==> src/rtl/queen_solver_if.sv <==
// Control handshake and solution stream bundle for queen_solver.
// The master drives the requests and the slave drives the results.
interface queen_solver_if #(
  parameter int N  = 8,
  parameter int LN = 5,
  parameter int CW = 32
) ();
  logic            start;
  logic            mode;
  logic            abort;
  logic            busy;
  logic            done;
  logic            found;
  logic [CW-1:0]   count;
  logic            sat;
  logic            sol_valid;
  logic            sol_ready;
  logic [N*LN-1:0] sol_cols;

  modport master (
    output start, mode, abort, sol_ready,
    input  busy, done, found, count, sat, sol_valid, sol_cols
  );

  modport slave (
    input  start, mode, abort, sol_ready,
    output busy, done, found, count, sat, sol_valid, sol_cols
  );
endinterface

==> src/rtl/queen_solver.sv <==
// N-queens backtracking engine: tests one candidate per cycle and streams
// each solution found over a valid/ready port.
module queen_solver #(
  parameter int N  = 8,
  parameter int LN = 5,
  parameter int CW = 32
) (
  input logic           clk,
  input logic           rst,
  queen_solver_if.slave bus
);
  localparam int DW = 2 * N - 1;
  localparam int SW = N * LN;

  typedef enum logic [1:0] {S_IDLE, S_SEARCH, S_EMIT, S_DONE} state_e;

  state_e        state_q, state_d;
  logic [LN-1:0] row_q, row_d;
  logic [LN-1:0] cand_q, cand_d;
  logic [SW-1:0] place_q, place_d;
  logic [SW-1:0] sol_q, sol_d;
  logic [N-1:0]  colm_q, colm_d;
  logic [DW-1:0] dgm_q, dgm_d;
  logic [DW-1:0] adm_q, adm_d;
  logic          mode_q, mode_d;
  logic          found_q, found_d;
  logic          sat_q, sat_d;
  logic [CW-1:0] count_q, count_d;

  function automatic logic [N-1:0] col_bit(input logic [LN-1:0] c);
    return N'(1) << c;
  endfunction

  function automatic logic [DW-1:0] dg_bit(input logic [LN-1:0] r, input logic [LN-1:0] c);
    return DW'(1) << (32'(r) + 32'(c));
  endfunction

  function automatic logic [DW-1:0] ad_bit(input logic [LN-1:0] r, input logic [LN-1:0] c);
    return DW'(1) << (32'(r) + 32'(N - 1) - 32'(c));
  endfunction

  logic [LN-1:0] row_m1, prev_col, last_col, un_row, un_col;
  logic [N-1:0]  pc_bit, uc_bit;
  logic [DW-1:0] pd_bit, pa_bit, ud_bit, ua_bit;
  logic [SW-1:0] slot_mask, slot_val;
  logic          legal, cand_end, last_row;

  assign row_m1   = row_q - LN'(1);
  assign prev_col = LN'(place_q >> (LN * 32'(row_m1)));
  assign last_col = LN'(place_q >> (LN * 32'(row_q)));

  // Undo targets the previous row when backtracking, the last row after an emit.
  assign un_row = (state_q == S_EMIT) ? row_q : row_m1;
  assign un_col = (state_q == S_EMIT) ? last_col : prev_col;

  assign pc_bit = col_bit(cand_q);
  assign pd_bit = dg_bit(row_q, cand_q);
  assign pa_bit = ad_bit(row_q, cand_q);
  assign uc_bit = col_bit(un_col);
  assign ud_bit = dg_bit(un_row, un_col);
  assign ua_bit = ad_bit(un_row, un_col);

  assign cand_end  = (cand_q == LN'(N));
  assign last_row  = (row_q == LN'(N - 1));
  assign legal     = ((colm_q & pc_bit) == '0) && ((dgm_q & pd_bit) == '0) &&
                     ((adm_q & pa_bit) == '0);
  assign slot_mask = SW'({LN{1'b1}}) << (LN * 32'(row_q));
  assign slot_val  = SW'(cand_q) << (LN * 32'(row_q));

  always_comb begin
    state_d = state_q;
    row_d   = row_q;
    cand_d  = cand_q;
    place_d = place_q;
    sol_d   = sol_q;
    colm_d  = colm_q;
    dgm_d   = dgm_q;
    adm_d   = adm_q;
    mode_d  = mode_q;
    found_d = found_q;
    sat_d   = sat_q;
    count_d = count_q;
    unique case (state_q)
      S_IDLE: begin
        if (bus.start) begin
          state_d = S_SEARCH;
          row_d   = '0;
          cand_d  = '0;
          colm_d  = '0;
          dgm_d   = '0;
          adm_d   = '0;
          count_d = '0;
          sat_d   = 1'b0;
          found_d = 1'b0;
          mode_d  = bus.mode;
        end
      end
      S_SEARCH: begin
        if (bus.abort) begin
          state_d = S_IDLE;
        end else if (cand_end) begin
          if (row_q == '0) begin
            state_d = S_DONE;
          end else begin
            row_d  = row_m1;
            cand_d = prev_col + LN'(1);
            colm_d = colm_q & ~uc_bit;
            dgm_d  = dgm_q & ~ud_bit;
            adm_d  = adm_q & ~ua_bit;
          end
        end else if (legal) begin
          colm_d  = colm_q | pc_bit;
          dgm_d   = dgm_q | pd_bit;
          adm_d   = adm_q | pa_bit;
          place_d = (place_q & ~slot_mask) | slot_val;
          if (last_row) begin
            state_d = S_EMIT;
            sol_d   = (place_q & ~slot_mask) | slot_val;
            found_d = 1'b1;
            if (count_q == '1) sat_d = 1'b1;
            else count_d = count_q + CW'(1);
          end else begin
            row_d  = row_q + LN'(1);
            cand_d = '0;
          end
        end else begin
          cand_d = cand_q + LN'(1);
        end
      end
      S_EMIT: begin
        if (bus.abort) begin
          state_d = S_IDLE;
        end else if (bus.sol_ready) begin
          if (mode_q) begin
            state_d = S_DONE;
          end else begin
            state_d = S_SEARCH;
            cand_d  = last_col + LN'(1);
            colm_d  = colm_q & ~uc_bit;
            dgm_d   = dgm_q & ~ud_bit;
            adm_d   = adm_q & ~ua_bit;
          end
        end
      end
      S_DONE:  state_d = S_IDLE;
      default: state_d = S_IDLE;
    endcase
  end

  always_ff @(posedge clk or posedge rst) begin
    if (rst) begin
      state_q <= S_IDLE;
      row_q   <= '0;
      cand_q  <= '0;
      place_q <= '0;
      sol_q   <= '0;
      colm_q  <= '0;
      dgm_q   <= '0;
      adm_q   <= '0;
      mode_q  <= 1'b0;
      found_q <= 1'b0;
      sat_q   <= 1'b0;
      count_q <= '0;
    end else begin
      state_q <= state_d;
      row_q   <= row_d;
      cand_q  <= cand_d;
      place_q <= place_d;
      sol_q   <= sol_d;
      colm_q  <= colm_d;
      dgm_q   <= dgm_d;
      adm_q   <= adm_d;
      mode_q  <= mode_d;
      found_q <= found_d;
      sat_q   <= sat_d;
      count_q <= count_d;
    end
  end

  assign bus.busy      = (state_q == S_SEARCH) || (state_q == S_EMIT);
  assign bus.done      = (state_q == S_DONE);
  assign bus.sol_valid = (state_q == S_EMIT);
  assign bus.found     = found_q;
  assign bus.sat       = sat_q;
  assign bus.count     = count_q;
  assign bus.sol_cols  = sol_q;
endmodule

==> src/flat_wrapper.sv <==
// flat-port wrapper written by rule: the top's interface ports become plain ports
module queen_solver_flat 
#(
  parameter int N  = 8,
  parameter int LN = 5,
  parameter int CW = 32
)
  (clk, rst, bus_start, bus_mode, bus_abort, bus_sol_ready, bus_busy, bus_done, bus_found, bus_count, bus_sat, bus_sol_valid, bus_sol_cols);
  queen_solver_if #(.N(N), .LN(LN), .CW(CW)) bus_i ();
  input logic clk;
  input logic rst;
  input wire logic [$bits(bus_i.start)-1:0] bus_start;
  input wire logic [$bits(bus_i.mode)-1:0] bus_mode;
  input wire logic [$bits(bus_i.abort)-1:0] bus_abort;
  input wire logic [$bits(bus_i.sol_ready)-1:0] bus_sol_ready;
  output wire logic [$bits(bus_i.busy)-1:0] bus_busy;
  output wire logic [$bits(bus_i.done)-1:0] bus_done;
  output wire logic [$bits(bus_i.found)-1:0] bus_found;
  output wire logic [$bits(bus_i.count)-1:0] bus_count;
  output wire logic [$bits(bus_i.sat)-1:0] bus_sat;
  output wire logic [$bits(bus_i.sol_valid)-1:0] bus_sol_valid;
  output wire logic [$bits(bus_i.sol_cols)-1:0] bus_sol_cols;
  assign bus_i.start = bus_start;
  assign bus_i.mode = bus_mode;
  assign bus_i.abort = bus_abort;
  assign bus_i.sol_ready = bus_sol_ready;
  assign bus_busy = bus_i.busy;
  assign bus_done = bus_i.done;
  assign bus_found = bus_i.found;
  assign bus_count = bus_i.count;
  assign bus_sat = bus_i.sat;
  assign bus_sol_valid = bus_i.sol_valid;
  assign bus_sol_cols = bus_i.sol_cols;
  queen_solver #(.N(N), .LN(LN), .CW(CW)) u_core (.clk(clk), .rst(rst), .bus(bus_i));
endmodule
==> config.mk <==
export PLATFORM = asap7
export DESIGN_NAME = queen_solver_flat
export DESIGN_NICKNAME = d
export VERILOG_FILES = /design/src/rtl/queen_solver_if.sv /design/src/rtl/queen_solver.sv /design/src/flat_wrapper.sv
export SDC_FILE = /design/constraint.sdc
export NUM_CORES = 1
export LEC_CHECK = 0
export BUFFER_PORTS_ARGS = -buffer_cell BUFx2_ASAP7_75t_R
export CORE_ASPECT_RATIO = 2
export CORE_MARGIN = 1.2
export CORE_UTILIZATION = 52
export CORNER = BC
export CTS_CLUSTER_SIZE = 40
export DETAILED_ROUTE_END_ITERATION = 7
export GPL_ROUTABILITY_DRIVEN = 0
export PLACE_DENSITY = 0.72
export SETUP_SLACK_MARGIN = 10.0
export SYNTH_ARGS = -nofsm -noshare
export SYNTH_HDL_FRONTEND = slang
export SYNTH_SLANG_ARGS = --single-unit
==> constraint.sdc <==
# times in ps, capacitances in fF
create_clock -name clk -period 980 [get_ports clk]
set_input_delay 98 -clock clk [delete_from_list [all_inputs] [get_ports clk]]
set_output_delay 98 -clock clk [all_outputs]
set_load 5 [all_outputs]
==> results.py, run 1 <==
metrics = {
    "run_status": {
        "outcome": "finished, final reports clean",
    },
    "timing": {
        "report.final.slew_viol_count": 0,
        "period_minus_slack_ps": 726.6,
        "setup_violations": 0,
        "slew_headroom": 0.3078,
        "setup-tns-final_ps": 0,
        "finalCritPeriodShare": 0.7414,
        "hold_viol": 0,
        "worst_slew_pin_slew_ps": 221.5,
        "fin_skew_ps": 10.76,
        "grt_setup_unrepaired": "no",
        "fmaxAchievable_mhz": 1376,
        "worst_slack_ps": 253.4,
    },
    "critical_path": {
        "ff2ff_setup_slack_ps": 253,
        "required_ps": 1027,
        "timing.rr.end": "u_core.place_q[1]$_DFFE_PP0P_",
        "crit_type": "flop to flop",
        "worst_setup_path_end_kind": "flop",
        "worstPathMaxFanout": 25,
        "r2r_cells": 18,
        "cp.arrival_ps": 774,
        "crit_path_start_kind": "flop",
        "r2r_start": "u_core.cand_q[1]$_DFFE_PP0P_",
    },
    "layout": {
        "area_delta_synth_final_pct": 11.34,
        "antenna_cells": 0,
        "multi_input_area_um2": 99.86,
        "register_area_um2": 62.55,
        "fin_nets": 1567,
        "drive_above_1_share": 0.2746,
        "fillers": 1764,
    },
    "power": {
        "p_per_area_nw_per_um2": 11720,
        "leakage_nw": 109.7,
        "ir_drop_uv": 4370,
    },
    "global_route": {
        "overflow": 0,
        "grt_pass1_wl_um": 6687,
        "grt_max_degree": 60,
        "gr-usage-all-layers": 0.1166,
        "first_global_vias": 12500,
    },
    "drt": {
        "dr.pass1.iters": 4,
        "first_iter_violations": 369,
        "num_vias": 14050,
        "drc": 0,
        "drt-wirelength-per-cell_um": 2.469,
        "postRouteAntennaNets": 0,
        "wl_um": 4340,
        "via_per_inst": 7.990,
    },
    "worst_hold_path": {
        "hold_path_class": "flop to flop",
        "worstHoldPathCells": 1,
        "hold_end": "u_core.bus.sol_cols[37]$_DFFE_PP0P_",
        "hold_start": "u_core.bus.sol_cols[37]$_DFFE_PP0P_",
    },
    "synth": {
        "yosys-top-cells-count": "INVx1 (170), DFFASRHQNx1 (165), AO21x1 (124), NAND2x1 (115), BUFx2 (91)",
        "synth.distinct_cells": 44,
        "synth_ff_type": "DFFASRHQNx1",
        "syn_area_per_cell_um2": 0.1284,
        "ys_ff_latch": 165,
        "synth_area_um2": 177.2,
        "ys_seq_area_frac": 0.3529,
        "synth_top_cells_by_area": "DFFASRHQNx1 (35%), AO21x1 (6.1%), NAND2x1 (5.7%)",
        "synth_top_area_share": 0.3529,
        "yosysMostFrequentCell": "INVx1",
        "yosysTopAreaCell": "DFFASRHQNx1",
        "synth_cells": 1380,
        "yosys_warnings": 1,
        "async_flop_share": 1.000,
    },
    "floorplanning": {
        "rows": 96,
        "die_h_um": 28.51,
        "core_area_um2": 335.9,
        "io-pin-count": 83,
        "initial_core_util": 0.5276,
        "die_w_um": 15.45,
        "die-area_um2": 440.6,
    },
    "clocking": {
        "htree_levels": 4,
        "cts-resized-gates": 0,
        "clock_latency_ps": 67,
        "ctsRootBufferMaster": "BUFx8",
        "postCtsSetupBuffers": 0,
        "numClockSinks": 165,
        "cts_buffers": 17,
        "cts_tree": "built",
        "hold_buffers": 0,
        "clk_path_buf_depth": 2,
        "path_clk_slew_ps": 11,
    },
    "placed_design": {
        "place_ws_ps": 271.3,
        "port_buffers": 82,
        "dp_hpwl_um": 3081,
    },
    "run": {
        "cap_viol_max_count": 0,
    },
}
how the worst max path moves through the flow:
stage,from,to,slack [ps]
after floorplan,u_core.row_q[0]$_DFFE_PP0P_,u_core.bus.count[2]$_DFFE_PP0P_,418
after global placement,u_core.cand_q[1]$_DFFE_PP0P_,u_core.place_q[3]$_DFFE_PP0P_,287
after detailed placement,u_core.cand_q[1]$_DFFE_PP0P_,u_core.place_q[3]$_DFFE_PP0P_,271
after CTS,u_core.cand_q[1]$_DFFE_PP0P_,u_core.place_q[3]$_DFFE_PP0P_,266
after global routing,u_core.cand_q[1]$_DFFE_PP0P_,u_core.place_q[3]$_DFFE_PP0P_,231
final,u_core.cand_q[1]$_DFFE_PP0P_,u_core.place_q[1]$_DFFE_PP0P_,253
cells in the final DEF, fill, tap and decap left out, types with 4 or more instances in the layout:
master         n
OA211x2       69
OA21x2        79
AND3x1        69
OAI21x1       36
AO21x1       124
AND4x1        18
XNOR2x2       37
OA31x2         5
FAx1           8
AND5x1         8
AND2x2        66
NOR2x1        22
OR3x1         84
NAND2x1      115
DFFASRHQNx1  165
OA22x2         6
NAND3x1        5
AOI22x1       19
BUFx8          4
XOR2x2         7
OR2x2         20
BUFx3          6
AOI21x1       35
BUFx2         83
AO32x1        14
AO33x2         4
OR5x1         14
AO22x1         4
TIEHIx1      165
AO221x1       12
OR4x1         38
INVx1        169
INVx5          5
BUFx16f       16
cell families (layout without fill, tap and decap cells):
family | Yosys count | count (layout) | share of synthesized area
adder cells (fa/ha/maj) | 9 | 9 | 0.009953
flip-flops | 165 | 165 | 0.3529
other | 1 | 165 | 0.0002468
buffers and inverters | 269 | 291 | 0.08349
XOR/XNOR | 44 | 44 | 0.03981
AND/OR/NAND/NOR | 466 | 466 | 0.2423
AO/OA/AOI/OAI | 426 | 426 | 0.2713
power breakdown:
part	switching, mW	internal [mW]	total [mW]
clock	0.121	0.201	0.321
combinational	0.970	0.668	1.64
sequential	0.0899	0.263	0.353
layer usage:
| layer | track usage | wire length [um] |
|---|---|---|
| M2 | 0.2593 | 1460 |
| M3 | 0.2495 | 2259 |
| M4 | 0.02910 | 498 |
| M5 | 0.02897 | 121 |
| M6 | 0 | 0 |
| M7 | 0 | 0 |
final cells by class:
class	count	area share
flip-flops and latches	165	0.3169
clock buffers	24	0.03347
multi-input cells	945	0.5060
tie cells	165	0.03657
well taps	192	0.02837
inverters	171	0.03812
clock inverters	8	0.007609
repair buffers	88	0.03295
through the flow:
stage | util | power, mW | cell area, um^2 | instances | hold slack, ps
after floorplan | - | 1.803 | 184.4 | 1544 | 38.07
after global placement | 0.5634 | 1.945 | 189.2 | 1726 | 39.31
after detailed placement | 0.5634 | 1.958 | 189.2 | 1726 | 39.46
after CTS | 0.5875 | 2.282 | 197.4 | 1758 | 39.79
after global routing | 0.5875 | 2.368 | 197.4 | 1758 | 41.08
final | 0.5875 | 2.313 | 197.4 | 1758 | 39.16
registers in the layout, indices dropped and copies added (netlist names):
name,flops
u_core.bus.sol_cols,40
u_core.place_q,40
u_core.bus.count,32
u_core.adm_q,15
u_core.dgm_q,15
u_core.colm_q,8
u_core.cand_q,5
u_core.row_q,5
u_core.state_q,2
u_core.bus.found,1
u_core.bus.sat,1
u_core.mode_q,1
critical path: stages (launching register included):
cell,delay [ps]
DFFASRHQNx1,110
INVx1,78
FAx1,30
INVx1,15
FAx1,19
INVx1,15
FAx1,90
INVx1,31
AND3x1,21
AO33x2,30
OR5x1,32
OR3x1,23
AOI221x1,11
OA211x2,34
AND3x1,54
BUFx3,40
NAND2x1,31
NAND2x1,14
OA21x2,17
No activity file was read; power rests on OpenSTA's default activity.
==> run 2, diff against run 1 <==
--- a/config.mk
+++ b/config.mk
@@ -5,6 +5,7 @@
 export SDC_FILE = /design/constraint.sdc
 export NUM_CORES = 1
 export LEC_CHECK = 0
+export ABC_AREA = 1
 export BUFFER_PORTS_ARGS = -buffer_cell BUFx2_ASAP7_75t_R
 export CORE_ASPECT_RATIO = 2
 export CORE_MARGIN = 1.2
@@ -13,7 +14,7 @@
 export CTS_CLUSTER_SIZE = 40
 export DETAILED_ROUTE_END_ITERATION = 7
 export GPL_ROUTABILITY_DRIVEN = 0
-export PLACE_DENSITY = 0.72
+export PLACE_DENSITY = 0.74
 export SETUP_SLACK_MARGIN = 10.0
 export SYNTH_ARGS = -nofsm -noshare
 export SYNTH_HDL_FRONTEND = slang
==> constraint.sdc (replaced) <==
# times in ps, capacitances in fF
create_clock -name clk -period 612 [get_ports clk]
set_input_delay 61.2 -clock clk [delete_from_list [all_inputs] [get_ports clk]]
set_output_delay 61.2 -clock clk [all_outputs]
set_load 5 [all_outputs]
==> run 2 against run 1 <==
Against the previous run: sequential power grew 42%; largest cell class unchanged; sequential cell count stayed put; setup slack worse by 210 ps; routed wire length rose by 15%; hold slack lost 36 ps; final area increased by 18%; the flow now finishes with violations (slew limit); sequential share of layout area fell by 4.9 points; core utilization hardly changed; global-route usage up 0.080 points; clock skew is 2.1 ps lower; total power grew 49%.
==> results.py, run 2 <==
metrics = {
    "drt": {
        "drc": 0,
        "m4_length_um": 363,
        "postRouteAntennaNets": 0,
        "wl_m2_um": 1399,
        "wl_m3_um": 2919,
        "dr.pass1.iters": 6,
        "wl_um": 4996,
        "via_per_inst": 7.372,
        "first_iter_violations": 441,
        "num_vias": 15620,
        "drt-wirelength-per-cell_um": 2.358,
    },
    "layout": {
        "layout_common_cells": "INVx1 (235), NOR2x1 (207), DFFASRHQNx1 (165), TIEHIx1 (165), NAND2x1 (142)",
        "area_delta_synth_final_pct": 11.02,
        "antenna_cells": 0,
        "final_cell_area_um2": 233.6,
        "final_util": 0.5879,
        "fin_cells": 2119,
        "fin_nets": 1912,
        "fillers": 2139,
        "layout_commonest_cell": "INVx1",
        "drive_above_1_share": 0.1915,
    },
    "floorplanning": {
        "die-area_um2": 512.8,
        "io-pin-count": 83,
        "core_area_um2": 397.3,
        "die_h_um": 30.85,
        "rows": 104,
        "die_w_um": 16.62,
        "initial_core_util": 0.5296,
    },
    "placed_design": {
        "port_buffers": 82,
        "place_ws_ps": 61.35,
        "dp_hpwl_um": 3884,
        "postPlaceCellArea_um2": 225.8,
        "dp_cells": 2087,
    },
    "synth": {
        "synth_ff_type": "DFFASRHQNx1",
        "synth_area_um2": 210.4,
        "synth_top_area_share": 0.2973,
        "ys_ff_latch": 165,
        "synth.distinct_cells": 42,
        "yosysTopAreaCell": "DFFASRHQNx1",
        "synth_cells": 1685,
        "async_flop_share": 1.000,
        "yosysMostFrequentCell": "INVx1",
        "synth_top_cells_by_area": "DFFASRHQNx1 (30%), NOR2x1 (8.6%), NAND3x1 (7.9%)",
        "syn_area_per_cell_um2": 0.1249,
        "ys_seq_area_frac": 0.2973,
        "yosys_warnings": 1,
        "yosys-top-cells-count": "INVx1 (237), NOR2x1 (207), DFFASRHQNx1 (165), NAND2x1 (142), AO21x1 (140)",
    },
    "clocking": {
        "hold_buffers": 0,
        "clock_latency_ps": 65,
        "cts-resized-gates": 0,
        "ctsRootBufferMaster": "BUFx8",
        "path_clk_slew_ps": 12,
        "clk_path_buf_depth": 2,
        "postCtsSetupBuffers": 0,
        "numClockSinks": 165,
        "cts_buffers": 17,
        "htree_levels": 4,
        "cts_tree": "built",
    },
    "run_status": {
        "violations": "slew limit",
        "outcome": "finished with violations",
    },
    "timing": {
        "hold_viol": 0,
        "report.final.slew_viol_count": 14,
        "grt_setup_unrepaired": "no",
        "worst_slack_ps": 48.22,
        "fmaxAchievable_mhz": 1774,
        "setup-tns-final_ps": 0,
        "finalCritPeriodShare": 0.9212,
        "fin_skew_ps": 8.629,
        "worst_slew_pin_slew_ps": 325.9,
        "period_minus_slack_ps": 563.8,
        "setup_violations": 0,
        "slew_headroom": -0.01856,
    },
    "global_route": {
        "grt_max_degree": 104,
        "gr-usage-all-layers": 0.1174,
        "overflow": 0,
        "first_global_vias": 14650,
        "grt_pass1_wl_um": 7729,
    },
    "critical_path": {
        "crit_type": "flop to flop",
        "worstPathMaxFanout": 23,
        "required_ps": 656,
        "crit_path_start_kind": "flop",
        "cp.arrival_ps": 608,
        "ff2ff_setup_slack_ps": 48,
        "worst_setup_path_end_kind": "flop",
    },
    "worst_hold_path": {
        "hold_path_class": "primary input to async pin",
    },
    "run": {
        "cap_viol_max_count": 0,
    },
    "power": {
        "leakage_nw": 132.1,
        "ir_drop_uv": 4727,
        "p_per_area_nw_per_um2": 14730,
    },
}
run 2: cell count changes in the layout (fill, tap and decap cells not counted), sizes merged, moves of 29 or more:
cell	change
NOR2	+194
XNOR2	-33
OA21	-32
AND3	+31
NAND3	+100
OA211	-60
INV	+81
BUF	+33
OR3	-80
NAND2	+73
AOI21	+42
XOR2	+29
OAI21	+74
OR4	-36
run 2: cell type report:
cell class / count / area, um^2 / area share
Inverter: 250 / 11.21 / 0.04800
Clock inverter: 9 / 1.327 / 0.005680
Timing Repair Buffer: 122 / 9.885 / 0.04232
Tie cell: 165 / 7.217 / 0.03090
Clock buffer: 23 / 6.488 / 0.02778
Tap cell: 208 / 6.065 / 0.02597
Sequential cell: 165 / 62.55 / 0.2678
Multi-Input combinational cell: 1177 / 128.8 / 0.5516
run 2: logic make-up (layout without fill, tap and decap cells):
| family | count (synthesis) | count (layout) | synth area share |
|---|---|---|---|
| other | 1 | 165 | 0.0002079 |
| XOR/XNOR | 40 | 40 | 0.03049 |
| flip-flops | 165 | 165 | 0.2973 |
| AO/OA/AOI/OAI | 447 | 447 | 0.2315 |
| AND/OR/NAND/NOR | 681 | 681 | 0.3420 |
| buffers and inverters | 342 | 404 | 0.09016 |
| adder cells (fa/ha/maj) | 9 | 9 | 0.008385 |
run 2: power by group:
part           total [mW]  switching [mW]  internal [mW]
combinational        2.43            1.66          0.776
clock               0.508           0.194          0.314
sequential          0.500          0.0767          0.423
total                3.44            1.93           1.51
run 2: final timing paths:
| path | startpoint | end | depth (start not counted) |
|---|---|---|---|
| max | u_core.row_q[1]$_DFFE_PP0P_ | u_core.dgm_q[0]$_DFFE_PP0P_ | 26 |
| min | rst | u_core.bus.count[2]$_DFFE_PP0P_ | 2 |
| max reg2reg | u_core.row_q[1]$_DFFE_PP0P_ | u_core.dgm_q[0]$_DFFE_PP0P_ | 26 |
| min reg2reg | u_core.bus.sat$_DFFE_PP0P_ | u_core.bus.sat$_DFFE_PP0P_ | 1 |
| max in group asynchronous | rst | u_core.row_q[3]$_DFFE_PP0P_ | 3 |
| min in group clk | bus_mode | u_core.mode_q$_DFFE_PP0P_ | 2 |
run 2: through the flow:
| step | hold slack (ps) | power [mW] |
|---|---|---|
| finish | 3.372 | 3.441 |
| global route | 3.578 | 3.538 |
| global placement | 40.24 | 2.900 |
| CTS | 2.725 | 3.430 |
| floorplan | 38.23 | 2.655 |
| detailed placement | 40.77 | 2.919 |
run 2: worst max-delay path, cell delays in order, from the launching register on:
cell and delay [ps]:
DFFASRHQNx1 60, INVx1 24, FAx1 19, INVx1 13
FAx1 15, INVx1 14, FAx1 16, INVx1 13
FAx1 46, AND2x2 26, NAND2x1 15, INVx1 12
AND3x1 23, AOI22x1 10, AND3x1 14, INVx1 11
NOR2x1 12, NAND2x1 12, AOI21x1 10, NAND2x1 11
NOR2x1 12, NAND2x1 18, OAI21x1 17, AOI21x1 39
BUFx6f 30, OAI21x1 16, NAND2x2 14
run 2: layer usage:
layer | vias to the layer above | track usage | share of wire
M5 | 0 | 0.05357 | 0.063
M6 | 0 | 0 | 0
M1 | 5777 | - | -
M2 | 8727 | 0.2077 | 0.28
M7 | - | 0 | 0
M4 | 169 | 0.01908 | 0.073
M3 | 948 | 0.2827 | 0.58
==> run 3, diff against run 2 <==
==> constraint.sdc (replaced) <==
# times in ps, capacitances in fF
create_clock -name clk -period 452 [get_ports clk]
set_input_delay 45.2 -clock clk [delete_from_list [all_inputs] [get_ports clk]]
set_output_delay 45.2 -clock clk [all_outputs]
set_load 5 [all_outputs]
==> run 3 against run 2 <==
Against the previous run: sequential cell count is the same; cell count increased by 5.9%; hold slack got worse by 0.70 ps; first-iteration DRC count down 29%; register-to-register slack worse by 72 ps; total power increased by 54%; clock-buffer cell count shrank 1; the run ends with setup timing unresolved; global-route usage rose by 0.80 points; critical endpoint is now u_core.place_q[33]$_DFFE_PP0P_; die area unchanged; clock power up 30%.
==> results.py, run 3 (same netlist as run 2, synthesis figures left out) <==
metrics = {
    "global_route": {
        "use_m4": 0.02421,
        "grt_pass1_wl_um": 8171,
        "first_global_vias": 15130,
        "overflow": 0,
        "gr-usage-all-layers": 0.1255,
        "grt_max_degree": 73,
        "top_usage_layer": "M3",
        "use_m3": 0.3010,
        "use_m2": 0.2176,
    },
    "timing": {
        "hold_viol": 0,
        "report.final.slew_viol_count": 0,
        "fin_skew_ps": 10.48,
        "worst_slack_ps": -23.58,
        "fmaxAchievable_mhz": 2103,
        "slew_headroom": 0.1948,
        "finalCritPeriodShare": 1.052,
        "setup_violations": 162,
        "grt_setup_unrepaired": "yes",
        "worst_slew_pin_slew_ps": 257.7,
        "period_minus_slack_ps": 475.6,
    },
    "power": {
        "leakage_nw": 158.1,
        "ir_drop_uv": 10570,
        "p_per_area_nw_per_um2": 20760,
        "finalPower_mw": 5.287,
    },
    "layout": {
        "drive_above_1_share": 0.2754,
        "multi_input_area_um2": 135.1,
        "register_area_um2": 62.55,
        "fin_cells": 2245,
        "fillers": 2034,
        "layout_commonest_cell": "INVx1",
        "layout_common_cells": "INVx1 (231), NOR2x1 (185), DFFASRHQNx1 (165), TIEHIx1 (165), AO21x1 (140)",
        "area_delta_synth_final_pct": 21.07,
        "fin_nets": 2039,
        "antenna_cells": 0,
    },
    "critical_path": {
        "crit_family": "simple AND/OR/NAND/NOR gates",
        "crit_slowest_cell": "DFFASRHQNx1",
        "worstPathMaxFanout": 7,
        "critPathMaxStageDelay_ps": 54,
        "crit_type": "flop to flop",
        "required_ps": 506,
        "cp.arrival_ps": 529,
        "crit_path_start_kind": "flop",
        "worst_setup_path_end_kind": "flop",
        "path_buf_inv": 7,
    },
    "floorplanning": {
        "rows": 104,
        "core_area_um2": 397.3,
        "die-area_um2": 512.8,
        "initial_core_util": 0.5296,
        "die_h_um": 30.85,
        "die_w_um": 16.62,
        "io-pin-count": 83,
    },
    "placed_design": {
        "dp_cells": 2173,
        "dp_hpwl_um": 4037,
        "port_buffers": 82,
        "place_ws_ps": -20.05,
    },
    "run_status": {
        "violations": "setup timing",
        "outcome": "finished with violations",
    },
    "drt": {
        "dr.pass1.iters": 4,
        "wl_um": 5362,
        "postRouteAntennaNets": 0,
        "num_vias": 16330,
        "first_iter_violations": 313,
        "drc": 0,
        "drt-wirelength-per-cell_um": 2.388,
        "via_per_inst": 7.272,
    },
    "clocking": {
        "cts_buffers": 17,
        "path_clk_slew_ps": 11,
        "clock_latency_ps": 66,
        "numClockSinks": 165,
        "clk_path_buf_depth": 2,
        "htree_levels": 4,
        "cts_tree": "built",
        "ctsRootBufferMaster": "BUFx8",
    },
    "worst_hold_path": {
        "hold_path_class": "primary input to flop",
    },
    "run": {
        "cap_viol_max_count": 0,
    },
}
==> run 3: power by group <==
group	internal, mW	total (mW)	switching [mW]	leakage, nW
logic	1.47	3.95	2.48	134
registers	0.572	0.673	0.101	17.6
clock network	0.404	0.659	0.255	6.77
total	2.45	5.29	2.84	158
==> run 3: final timing paths <==
check                                            startpoint  slack [ps]                             end  depth (start not counted)
worst max-delay path            u_core.row_q[1]$_DFFE_PP0P_         -24  u_core.place_q[33]$_DFFE_PP0P_                         26
worst min-delay path                          bus_sol_ready           3   u_core.state_q[1]$_DFFE_PP0P_                          3
worst max register to register  u_core.row_q[1]$_DFFE_PP0P_         -24  u_core.place_q[33]$_DFFE_PP0P_                         26
worst min register to register   u_core.bus.sat$_DFFE_PP0P_          41      u_core.bus.sat$_DFFE_PP0P_                          1
max in group asynchronous                               rst         278    u_core.cand_q[3]$_DFFE_PP0P_                          4
min in group asynchronous                               rst           5     u_core.adm_q[6]$_DFFE_PP0P_                          3
==> run 3: final cells by class <==
type / instances / area share
Tie cell: 165 / 0.02833
Clock inverter: 9 / 0.003950
Multi-Input combinational cell: 1179 / 0.5304
Sequential cell: 165 / 0.2456
Timing Repair Buffer: 246 / 0.09880
Tap cell: 208 / 0.02381
Timing Repair inverter: 1 / 0.0002290
Clock buffer: 22 / 0.02433
Inverter: 250 / 0.04459
==> run 3: per-layer routing <==
layer	part of all wire	up-vias	wire length [um]
M4	0.082	199	438
M5	0.067	2	361
M3	0.58	1046	3095
M6	0	2	0
M2	0.27	9068	1464
M7	0.00056	-	3
M1	-	6008	-
==> run 3: timing repair <==
action	in CTS	in global routing
setup endpoints to repair	162	164
hold buffers	1	1
gates resized for setup	97	47
pin swaps	59	56
hold endpoints to repair	1	2
gates cloned	21	1
setup buffers	14	3
==> run 3: stage by stage <==
step | hold WS, ps | utilization | instance area, um^2 | setup TNS, ps
after floorplan | 38.10 | - | 219.8 | -2996
after global placement | 39.64 | 0.5912 | 234.9 | -1516
after detailed placement | 40.44 | 0.5912 | 234.9 | -1774
after CTS | 2.583 | 0.6282 | 249.6 | -1852
after global routing | 1.609 | 0.6411 | 254.7 | -4949
final | 2.673 | 0.6411 | 254.7 | -2703
==> run 3: tightest hold or removal path, cell delays in order <==
cell and delay [ps]:
BUFx2 12, OR4x1 16, OAI21x1 6
